[src/rtl/key_debounce_multi_pkg.sv]
`default_nettype none
// ============================================================================
// Module      : key_pkg
// Description : Shared types and default timing constants for the multi-key
//               push-button conditioner (50 MHz board defaults).
// Revision    : 1.0 - initial release
// ============================================================================
package key_pkg;

  // Per-channel debounce FSM state
  typedef enum logic [1:0] {
    IDLE       = 2'd0,
    PRESS_FILT = 2'd1,
    HELD       = 2'd2,
    REL_FILT   = 2'd3
  } key_state_e;

  // Default cycle counts at 50 MHz
  localparam int unsigned c_DEB_CYCLES_DEF    = 1000000;   // 20 ms
  localparam int unsigned c_LONG_CYCLES_DEF   = 50000000;  // 1 s
  localparam int unsigned c_REPEAT_CYCLES_DEF = 10000000;  // 200 ms
  localparam int unsigned c_CNT_W_DEF         = 26;

endpackage
`default_nettype wire

[src/rtl/key_debounce_multi_if.sv]
`default_nettype none
// ============================================================================
// Module      : key_debounce_multi_if
// Description : Key pins in, conditioned per-key level and event pulses out.
//               master = key source / consumer side, slave = conditioner.
// Revision    : 1.0 - initial release
// ============================================================================
interface key_debounce_multi_if #(
  parameter int unsigned NUM_KEYS = 4
);

  logic [NUM_KEYS-1:0] Key;
  logic [NUM_KEYS-1:0] Key_State;
  logic [NUM_KEYS-1:0] Key_P_Flag;
  logic [NUM_KEYS-1:0] Key_R_Flag;
  logic [NUM_KEYS-1:0] Key_L_Flag;
  logic [NUM_KEYS-1:0] Key_Rep_Flag;

  modport master (
    output Key,
    input  Key_State,
    input  Key_P_Flag,
    input  Key_R_Flag,
    input  Key_L_Flag,
    input  Key_Rep_Flag
  );

  modport slave (
    input  Key,
    output Key_State,
    output Key_P_Flag,
    output Key_R_Flag,
    output Key_L_Flag,
    output Key_Rep_Flag
  );

endinterface
`default_nettype wire

[src/rtl/key_debounce_multi_ch.sv]
`default_nettype none
// ============================================================================
// Module      : key_debounce_ch
// Description : One key channel: 2-FF synchroniser, level-qualified debounce
//               FSM, hold counter with long-press and auto-repeat pulses.
// Revision    : 1.0 - initial release
// ============================================================================
module key_debounce_ch
  import key_pkg::*;
#(
  parameter bit          ACTIVE_LOW    = 1'b1,
  parameter int unsigned DEB_CYCLES    = c_DEB_CYCLES_DEF,
  parameter int unsigned LONG_CYCLES   = c_LONG_CYCLES_DEF,
  parameter int unsigned REPEAT_CYCLES = c_REPEAT_CYCLES_DEF,
  parameter int unsigned CNT_W         = c_CNT_W_DEF
) (
  input  wire  Clk,
  input  wire  Reset,
  input  wire  i_key,
  output logic o_state,
  output logic o_p_flag,
  output logic o_r_flag,
  output logic o_l_flag,
  output logic o_rep_flag
);

  // Pin level that means "not pressed"; synchroniser resets here so that
  // leaving reset never looks like a press edge.
  localparam logic c_RELEASED_LVL = ACTIVE_LOW ? 1'b1 : 1'b0;

  localparam bit c_LONG_EN = (LONG_CYCLES != 0);
  localparam bit c_REP_EN  = c_LONG_EN && (REPEAT_CYCLES != 0);

  localparam logic [CNT_W-1:0] c_DEB_LAST  = CNT_W'(DEB_CYCLES - 1);
  localparam logic [CNT_W-1:0] c_LONG_LAST = CNT_W'(LONG_CYCLES - 1);
  localparam logic [CNT_W-1:0] c_REP_LAST  = CNT_W'(REPEAT_CYCLES - 1);
  localparam logic [CNT_W-1:0] c_ONE       = CNT_W'(1);

  logic             r_sync1;
  logic             r_sync2;
  logic             w_pk;
  logic             w_hold_run;
  key_state_e       r_state;
  logic [CNT_W-1:0] r_deb_cnt;
  logic [CNT_W-1:0] r_hold_cnt;
  logic             r_long_done;

  // Bring the asynchronous pin into the clock domain
  always_ff @(posedge Clk or posedge Reset) begin
    if (Reset) begin
      r_sync1 <= c_RELEASED_LVL;
      r_sync2 <= c_RELEASED_LVL;
    end else begin
      r_sync1 <= i_key;
      r_sync2 <= r_sync1;
    end
  end

  // Polarity-normalised key: 1 = pressed
  assign w_pk = ACTIVE_LOW ? ~r_sync2 : r_sync2;

  // Hold counter parks once no further event can fire: never counts with
  // long press disabled, and stops after the long press if repeat is off.
  assign w_hold_run = c_LONG_EN && !(r_long_done && !c_REP_EN);

  // Debounce FSM, counters and registered event pulses
  always_ff @(posedge Clk or posedge Reset) begin
    if (Reset) begin
      r_state     <= IDLE;
      r_deb_cnt   <= '0;
      r_hold_cnt  <= '0;
      r_long_done <= 1'b0;
      o_state     <= 1'b0;
      o_p_flag    <= 1'b0;
      o_r_flag    <= 1'b0;
      o_l_flag    <= 1'b0;
      o_rep_flag  <= 1'b0;
    end else begin
      o_p_flag   <= 1'b0;
      o_r_flag   <= 1'b0;
      o_l_flag   <= 1'b0;
      o_rep_flag <= 1'b0;
      case (r_state)
        IDLE: begin
          if (w_pk) begin
            r_state   <= PRESS_FILT;
            r_deb_cnt <= '0;
          end
        end
        PRESS_FILT: begin
          if (!w_pk) begin
            // any bounce restarts qualification from scratch
            r_state   <= IDLE;
            r_deb_cnt <= '0;
          end else if (r_deb_cnt == c_DEB_LAST) begin
            r_state     <= HELD;
            o_p_flag    <= 1'b1;
            o_state     <= 1'b1;
            r_hold_cnt  <= '0;
            r_long_done <= 1'b0;
          end else begin
            r_deb_cnt <= r_deb_cnt + c_ONE;
          end
        end
        HELD: begin
          if (!w_pk) begin
            // hold_cnt freezes so a short glitch does not reset hold timing
            r_state   <= REL_FILT;
            r_deb_cnt <= '0;
          end else if (c_LONG_EN && !r_long_done && (r_hold_cnt == c_LONG_LAST)) begin
            o_l_flag    <= 1'b1;
            r_long_done <= 1'b1;
            r_hold_cnt  <= '0;
          end else if (c_REP_EN && r_long_done && (r_hold_cnt == c_REP_LAST)) begin
            o_rep_flag <= 1'b1;
            r_hold_cnt <= '0;
          end else if (w_hold_run) begin
            r_hold_cnt <= r_hold_cnt + c_ONE;
          end
        end
        REL_FILT: begin
          if (w_pk) begin
            r_state <= HELD;
          end else if (r_deb_cnt == c_DEB_LAST) begin
            r_state  <= IDLE;
            o_r_flag <= 1'b1;
            o_state  <= 1'b0;
          end else begin
            r_deb_cnt <= r_deb_cnt + c_ONE;
          end
        end
        default: begin
          r_state <= IDLE;
        end
      endcase
    end
  end

endmodule
`default_nettype wire

[src/rtl/key_debounce_multi.sv]
`default_nettype none
// ============================================================================
// Module      : key_debounce_multi
// Description : Multi-channel push-button conditioner; one independent
//               debounce channel per key pin.
// Revision    : 1.0 - initial release
// ============================================================================
module key_debounce_multi
  import key_pkg::*;
#(
  parameter int unsigned NUM_KEYS      = 4,
  parameter bit          ACTIVE_LOW    = 1'b1,
  parameter int unsigned DEB_CYCLES    = c_DEB_CYCLES_DEF,
  parameter int unsigned LONG_CYCLES   = c_LONG_CYCLES_DEF,
  parameter int unsigned REPEAT_CYCLES = c_REPEAT_CYCLES_DEF,
  parameter int unsigned CNT_W         = c_CNT_W_DEF
) (
  input wire                  Clk,
  input wire                  Reset,
  key_debounce_multi_if.slave bus
);

  // One self-contained channel per key
  for (genvar gi = 0; gi < NUM_KEYS; gi++) begin : g_ch
    key_debounce_ch #(
      .ACTIVE_LOW    (ACTIVE_LOW),
      .DEB_CYCLES    (DEB_CYCLES),
      .LONG_CYCLES   (LONG_CYCLES),
      .REPEAT_CYCLES (REPEAT_CYCLES),
      .CNT_W         (CNT_W)
    ) u_ch (
      .Clk        (Clk),
      .Reset      (Reset),
      .i_key      (bus.Key[gi]),
      .o_state    (bus.Key_State[gi]),
      .o_p_flag   (bus.Key_P_Flag[gi]),
      .o_r_flag   (bus.Key_R_Flag[gi]),
      .o_l_flag   (bus.Key_L_Flag[gi]),
      .o_rep_flag (bus.Key_Rep_Flag[gi])
    );
  end

endmodule
`default_nettype wire
[src/flat_wrapper.sv]
// flat-port wrapper written by rule: the top's interface ports become plain ports
module key_debounce_multi_flat import key_pkg::*;
#(
  parameter int unsigned NUM_KEYS      = 4,
  parameter bit          ACTIVE_LOW    = 1'b1,
  parameter int unsigned DEB_CYCLES    = c_DEB_CYCLES_DEF,
  parameter int unsigned LONG_CYCLES   = c_LONG_CYCLES_DEF,
  parameter int unsigned REPEAT_CYCLES = c_REPEAT_CYCLES_DEF,
  parameter int unsigned CNT_W         = c_CNT_W_DEF
)
  (Clk, Reset, bus_Key, bus_Key_State, bus_Key_P_Flag, bus_Key_R_Flag, bus_Key_L_Flag, bus_Key_Rep_Flag);
  key_debounce_multi_if #(.NUM_KEYS(NUM_KEYS)) bus_i ();
  input wire Clk;
  input wire Reset;
  input wire logic [$bits(bus_i.Key)-1:0] bus_Key;
  output wire logic [$bits(bus_i.Key_State)-1:0] bus_Key_State;
  output wire logic [$bits(bus_i.Key_P_Flag)-1:0] bus_Key_P_Flag;
  output wire logic [$bits(bus_i.Key_R_Flag)-1:0] bus_Key_R_Flag;
  output wire logic [$bits(bus_i.Key_L_Flag)-1:0] bus_Key_L_Flag;
  output wire logic [$bits(bus_i.Key_Rep_Flag)-1:0] bus_Key_Rep_Flag;
  assign bus_i.Key = bus_Key;
  assign bus_Key_State = bus_i.Key_State;
  assign bus_Key_P_Flag = bus_i.Key_P_Flag;
  assign bus_Key_R_Flag = bus_i.Key_R_Flag;
  assign bus_Key_L_Flag = bus_i.Key_L_Flag;
  assign bus_Key_Rep_Flag = bus_i.Key_Rep_Flag;
  key_debounce_multi #(.NUM_KEYS(NUM_KEYS), .ACTIVE_LOW(ACTIVE_LOW), .DEB_CYCLES(DEB_CYCLES), .LONG_CYCLES(LONG_CYCLES), .REPEAT_CYCLES(REPEAT_CYCLES), .CNT_W(CNT_W)) u_core (.Clk(Clk), .Reset(Reset), .bus(bus_i));
endmodule
[config.mk]
export PLATFORM = asap7
export DESIGN_NAME = key_debounce_multi_flat
export DESIGN_NICKNAME = d
export VERILOG_FILES = /design/src/rtl/key_debounce_multi_pkg.sv /design/src/rtl/key_debounce_multi_if.sv /design/src/rtl/key_debounce_multi_ch.sv /design/src/rtl/key_debounce_multi.sv /design/src/flat_wrapper.sv
export SDC_FILE = /design/constraint.sdc
export NUM_CORES = 1
export LEC_CHECK = 0
export BUFFER_PORTS_ARGS = -buffer_cell BUFx3_ASAP7_75t_R
export CAP_MARGIN = 20
export CORE_UTILIZATION = 65
export CORNER = TC
export CTS_BUF_LIST = BUFx4_ASAP7_75t_R
export DETAILED_ROUTE_END_ITERATION = 12
export PLACE_DENSITY = 0.92
export SETUP_SLACK_MARGIN = 5.0
export SYNTH_ARGS = -nofsm -noshare
export SYNTH_HDL_FRONTEND = slang
export SYNTH_SLANG_ARGS = --single-unit
[constraint.sdc]
# times in ps, capacitances in fF
create_clock -name Clk -period 1105 [get_ports Clk]
set_input_delay 55.25 -clock Clk [delete_from_list [all_inputs] [get_ports Clk]]
set_output_delay 55.25 -clock Clk [all_outputs]
set_load 2 [all_outputs]
# After elaboration in Yosys (flattened, before gate mapping)
# Index checks and enable logic that the tools add are counted.
# totals
ff_bits	248
latchBits	0
mem_bits_rw	0
rom_bits	0
in_bits	6
output_inout_bits	20
n_memories	0
# op_classes
n_addsub	8
n_mul	0
div_mod_pow	0
order_cmp	0
n_eq_ne	64
shifts	0
n_mux	160
bitwise_logic	0
reduce_logical	44
# op_table
cell	count
26-bit two-way mux	40
26-bit one-hot mux with 4 select lines	4
26-bit by 1-bit adder with 26-bit output, second input constant	8
26-bit one-hot mux with 2 select lines	4
26-bit by 20-bit == test with 1-bit output, second input constant	4
26-bit by 24-bit == test with 1-bit output, second input constant	4
26-bit == test, second input constant	4
1-bit two-way mux	76
2-bit inequality test, second input constant	32
2-bit two-way mux	24
5-bit AND reduction	8
2-bit one-hot mux with 4 select lines	4
4-bit AND reduction	8
3-bit inequality test, second input constant	8
2-bit == test, second input constant	8
1-bit one-hot mux with 2 select lines	8
2-bit nonzero test	8
3-bit AND reduction	4
2-bit by 1-bit == test with 1-bit output, second input constant	4
1-bit logical AND	8
2-bit zero test	4
1-bit zero test	4

# Depth between registers and ports, before layout
# depth
ltp_word	6
ltp_mapped	10
mapped_depth_nobuf	9

# By module
# A second synthesis with hierarchy kept.
# hier_totals
hier_cells	1385
hier_area_um2	203.172
# by_module_without_submodules
module	n_inst	cells_each	area_per_inst_um2
key_debounce_ch at u_core.g_ch[0].u_ch ...	3	339	49.878
key_debounce_ch at u_core.g_ch[3].u_ch	1	368	53.538

# Least setup slack after synthesis
# Ideal clock, no wire load.
# synth_path
path_kind	register to register
from	register u_core.g_ch[3].u_ch.r_deb_cnt[0]
to	register u_core.g_ch[3].u_ch.r_deb_cnt[18]
setup_ps	18.8
t_arrival_ps	424.6
t_required_ps	1086.2
setup_slack_ps	661.6
stages_incl_launch_ff	9
n_path_buf	1
synth_period_minus_slack_ps	443.4
path_cell_list	DFFASRHQNx1 -> OR5x1 -> OR5x1 -> BUFx2 -> OR5x1 -> OR4x1 -> OR4x1 -> XOR2x2 -> AND2x2
# synth_via
elab_chain_len	4
elab_cells_between_ends	6
cone_classes	add/sub (1); eq/ne (1); mux (4)
# synth_rtl
item	line_no	source
start: declaration	key_debounce_multi_ch.sv:44	logic [CNT_W-1:0] r_deb_cnt;
start signal: assignment	key_debounce_multi_ch.sv:102	r_deb_cnt <= r_deb_cnt + c_ONE;
start signal: assignment	key_debounce_multi_ch.sv:129	r_deb_cnt <= r_deb_cnt + c_ONE;
26-bit by 1-bit adder with 26-bit output or 26-bit by 20-bit == test with 1-bit output (tied branches)	--	
26-bit two-way mux (*)	key_debounce_multi_ch.sv:95, key_debounce_multi_ch.sv:124	
26-bit two-way mux, on equally long branches	key_debounce_multi_ch.sv:122, key_debounce_multi_ch.sv:91	
26-bit one-hot mux with 4 select lines (*)	key_debounce_multi_ch.sv:83	case (r_state)
# Mark *: on every way between the ends. The rest lies on a longest branch, timed or not. The select of a mux whose other input is x is not followed.
# A chain may end at the register's enable or synchronous reset.

# Worst setup path in the final report
# layout_path
from	register u_core.g_ch[2].u_ch.r_deb_cnt[0]
to	register u_core.g_ch[2].u_ch.r_hold_cnt[13]
# layout_via
elab_chain_len	3
# layout_rtl
item	line_no	source
start: declaration	key_debounce_multi_ch.sv:44	
start signal: assignment	key_debounce_multi_ch.sv:102	
start signal: assignment	key_debounce_multi_ch.sv:129	
26-bit by 20-bit == test with 1-bit output	key_debounce_multi_ch.sv:95	end else if (r_deb_cnt == c_DEB_LAST) begin
2-bit inequality test (no source line)	--	
4-bit AND reduction (no source line)	--	
end signal: assignment	key_debounce_multi_ch.sv:118	r_hold_cnt <= r_hold_cnt + c_ONE;
end: declaration	key_debounce_multi_ch.sv:45	logic [CNT_W-1:0] r_hold_cnt;
# Every way passes these cells.

==> reports/qor.csv <==
stage,metric,value,unit
die,width of the die,19.5,um
routing,DRC violation count after routing,0,
sta,final hold slack,8.75,ps
outcome,failing checks,max-slew violations,
routing,"antenna viol nets, final",0,
power,Worst VDD drop,681,uV
global_routing,pin count of the biggest net entering global routing,157,
clocking,number of setup buffers added after CTS,0,
power,power per cell area,1700,mW/mm2
sta,relative slew slack,-24.7,%
routing,wire length per cell,1.85,um
clocking,number of gates resized after cts,0,
power,Static Leak,156,nW
die,number of standard-cell rows in the floorplan,64,
worst_setup_path,worst setup path category,reg -> reg,
worst_setup_path,end of the worst register-to-register path,u_core.g_ch[2].u_ch.r_hold_cnt[13],
clocking,clock root buffer master,BUFx4,
yosys,post-synthesis adder-cell area fraction,0.0662,%
clocking,Sinks on Clock Net,248,
finish,Ant. Diodes,0,
worst_setup_path,Critical Path End Type,flip-flop,
power,P_int,251,uW
clocking,Worst-path clk slew,18,ps
yosys,Post-synth ARST share,100,%
die,Top Ports,26,
worst_setup_path,"critical path, cell by cell",OR5x1 > NOR2x1 > AND5x1 > AO21x1 > NAND2x1 > XOR2x2 > AND2x2,
clocking,buffer depth of the longest clock path,3,
power,Switching Fraction,32.1,%
placed_design,worst slack at placement,639,ps
finish,area overhead of the layout relative to synthesis,9.82,%
outcome,status,"finished, violations left",
die,area of the die,379,um2
finish,net count of the finished layout,1627,
sta,number of hold-slack violations in the final timing report,0,
yosys,Yosys Warn Count,1,
yosys,XOR/XNOR Fraction of Synth Area,5.99,%
yosys,mean instance size in the synthesized netlist,0.145,um2
worst_setup_path,R2R setup slack,633,ps
routing,DRT iter0 DRCs,429,
worst_setup_path,delay of the slowest critical-path stage,82,ps
global_routing,first-pass GRT wire length,5590,um
global_routing,GRT Util Overall,10.5,%
clocking,CTS tree,built,
finish,number of fillers in the final layout,1453,
clocking,insertion delay to the later sink of the worst-skew pair,97,ps
yosys,predominant post-synthesis flop cell,DFFASRHQNx1,
die,starting density of the core,65.9,%
power,Overall Power,370,uW
routing,detailed-route via count,13387,
finish,proportion of layout cells with a drive suffix above 1,22.4,%
worst_setup_path,depth of the most critical reg-to-reg path,7,
yosys,number of instances in the synthesized netlist,1362,
global_routing,remaining global-route overflow,0,
worst_setup_path,worst endpoint required time,1181,ps
power,switching power,119,uW
yosys,Post-Synthesis Cell Area,198,um2
worst_setup_path,cell with the largest stage delay on the worst path,DFFASRHQNx1,
die,height of the die,19.5,um
sta,setup repair after global routing missed its margin,false,
placed_design,number of I/O port buffers,25,
routing,via/cell ratio,7.53,
job,max-capacitance violation count,0,
power,combinational power share,6.7,%
yosys,post-synthesis register bit count,248,
power,Clk network pwr share,52.4,%
die,core box area,300,um2
worst_setup_path,source of the critical timing path,u_core.g_ch[2].u_ch.r_deb_cnt[0],
finish,Multi-input gate area,92.9,um2
sta,transition time at the pin with the least slew margin,399,ps
sta,Setup WS post-layout,633,ps
sta,final critical path time including I/O delays and setup,472,ps
yosys,dominant combinational cell family by area after synthesis,simple AND/OR/NAND/NOR gates,
power,share of power burned in registers,40.9,%
finish,leading registers by flop count,"u_core.g_ch.u_ch.r_deb_cnt (104), u_core.g_ch.u_ch.r_hold_cnt (104), u_core.g_ch.u_ch.r_state (8)",
yosys,Commonest cells post-synth,"248 x DFFASRHQNx1, 134 x INVx1, 117 x AND3x1",
sta,number of pins with negative max-slew slack in the final report,73,
min_path,Hold Path Class,in -> reg,
worst_setup_path,worst setup path endpoint,u_core.g_ch[2].u_ch.r_hold_cnt[13],
clocking,CTS HTree Levels,2,
yosys,simple logic cell fraction of the synthesized area,28.9,%
sta,portion of the clock cycle consumed by the worst path in the final layout,42.8,%
yosys,cell taking the most area after synthesis,DFFASRHQNx1,
yosys,compound-cell area share of the yosys netlist,11.9,%
worst_setup_path,total number of cells along the worst setup path,7,
routing,Total Routed Length,3290,um
finish,FF/Latch Area,94.0,um2
clocking,CTS Buf Count,44,
sta,fmax,2.12,GHz
worst_setup_path,R2R Path Start,u_core.g_ch[2].u_ch.r_deb_cnt[0],
placed_design,placed wire-length estimate after detailed placement,2240,um
sta,Fin Clk Skew,7.52,ps
worst_setup_path,crit path DAT,548,ps
sta,Setup TNS,0,ps
sta,final number of setup-violating endpoints,0,
yosys,post-synthesis cell type count,31,
yosys,most used standard cell by instance count after synthesis,DFFASRHQNx1,
yosys,main area contributors after synthesis,"DFFASRHQNx1 47%, AND3x1 5.2%, OAI21x1 4.8%, OR3x1 4.4%, XOR2x2 3.9%",
yosys,sequential-to-total area share from yosys stat,47.5,%
worst_setup_path,critical path startpoint category,flip-flop,
worst_setup_path,CP Max Fanout,17,
placed_design,Routability Congestion,0.533,
global_routing,vias in the first global route,12317,
routing,First-pass DRT Iterations,5,
worst_setup_path,family with the most delay on the worst path,simple AND/OR/NAND/NOR gates,
worst_setup_path,Buf/Inv on CP,0,
yosys,area share of the largest cell type after synthesis,47.5,%
-- cell families after synthesis --
family,after synthesis
xor+xnor,74
compound gates,218
flops,248
buf+inv,207
fa+ha+maj,1
simple gates,613
other cells,1
-- stage by stage --
stage                     utilization (%)  cell area (um2)  std cells
final                                72.4              218       1777
after global routing                 72.4              218       1777
after CTS                            72.4              218       1776
after detailed placement             69.8              210       1690
after global placement               69.8              210       1690
after floorplan                         -              209       1609
-- routing by layer --
metal	track usage, %	wire length (um)	vias up
M1	-	-	5013
M2	24.8	1150	7414
M3	22.4	1720	880
M4	2.12	338	80
M5	2.19	76	0
M6	0	0	0
M7	0	0	-
-- layout make-up --
type / count / share of cell area, %
clock buffers: 58 / 2.72
clock inverters: 16 / 0.436
inverters: 134 / 2.71
multi-input cells: 906 / 42.7
flip-flops and latches: 248 / 43.2
well taps: 128 / 1.72
tie cells: 248 / 4.99
repair buffers: 39 / 1.53
-- power groups by stage --
stage / clock network (mW) / logic [mW] / registers [mW]
after floorplan: 0 / 0.0231 / 0.154
after detailed placement: 0 / 0.0237 / 0.155
after global placement: 0 / 0.0234 / 0.155
final: 0.194 / 0.0249 / 0.151
after CTS: 0.195 / 0.0244 / 0.151
after global routing: 0.205 / 0.0266 / 0.151
-- worst min path at each step --
| stage | slack, ps | cells after the start | from | end |
|---|---|---|---|---|
| finish | 9 | 4 | bus_Key[1] | u_core.g_ch[1].u_ch.r_sync1 |
| global route | 1 | 4 | bus_Key[1] | u_core.g_ch[1].u_ch.r_sync1 |
| CTS | 2 | 2 | Reset | u_core.g_ch[0].u_ch.o_rep_flag |
| detailed placement | 47 | 1 | u_core.g_ch[1].u_ch.r_sync1 | u_core.g_ch[1].u_ch.r_sync2 |
| global placement | 47 | 1 | u_core.g_ch[3].u_ch.r_sync1 | u_core.g_ch[3].u_ch.r_sync2 |
| floorplan | 45 | 0 | bus_Key[0] | u_core.g_ch[0].u_ch.r_sync1 |
-- cell usage in the layout (no fill, tap or decap), types with 2 or more instances in the layout --
cell type / instances
DFFASRHQNx1: 248
TIEHIx1: 248
INVx1: 133
AND3x1: 117
OR3x1: 100
AND2x2: 87
OAI21x1: 82
OR4x1: 68
BUFx4: 58
AO21x1: 56
NAND2x1: 53
NOR2x1: 49
XOR2x2: 48
AND4x1: 44
OR2x2: 40
OA21x2: 40
OR5x1: 30
XNOR2x2: 26
BUFx3: 25
AND5x1: 16
AOI21x1: 15
INVx2: 15
BUFx2: 13
OA211x2: 12
NOR3x1: 7
AO221x1: 3
AOI211x1: 3
NAND3x1: 2
AO32x1: 2
AOI22x1: 2
-- worst min-delay path, stage by stage --
cell and delay (ps):
BUFx2 15, BUFx2 17, BUFx3 16, BUFx2 17
-- timing repair --
item                       CTS  global route
hold endpoints to repair     4             3
hold buffers                12             1
setup endpoints to repair    0             0
No activity file was read; power rests on OpenSTA's default activity.
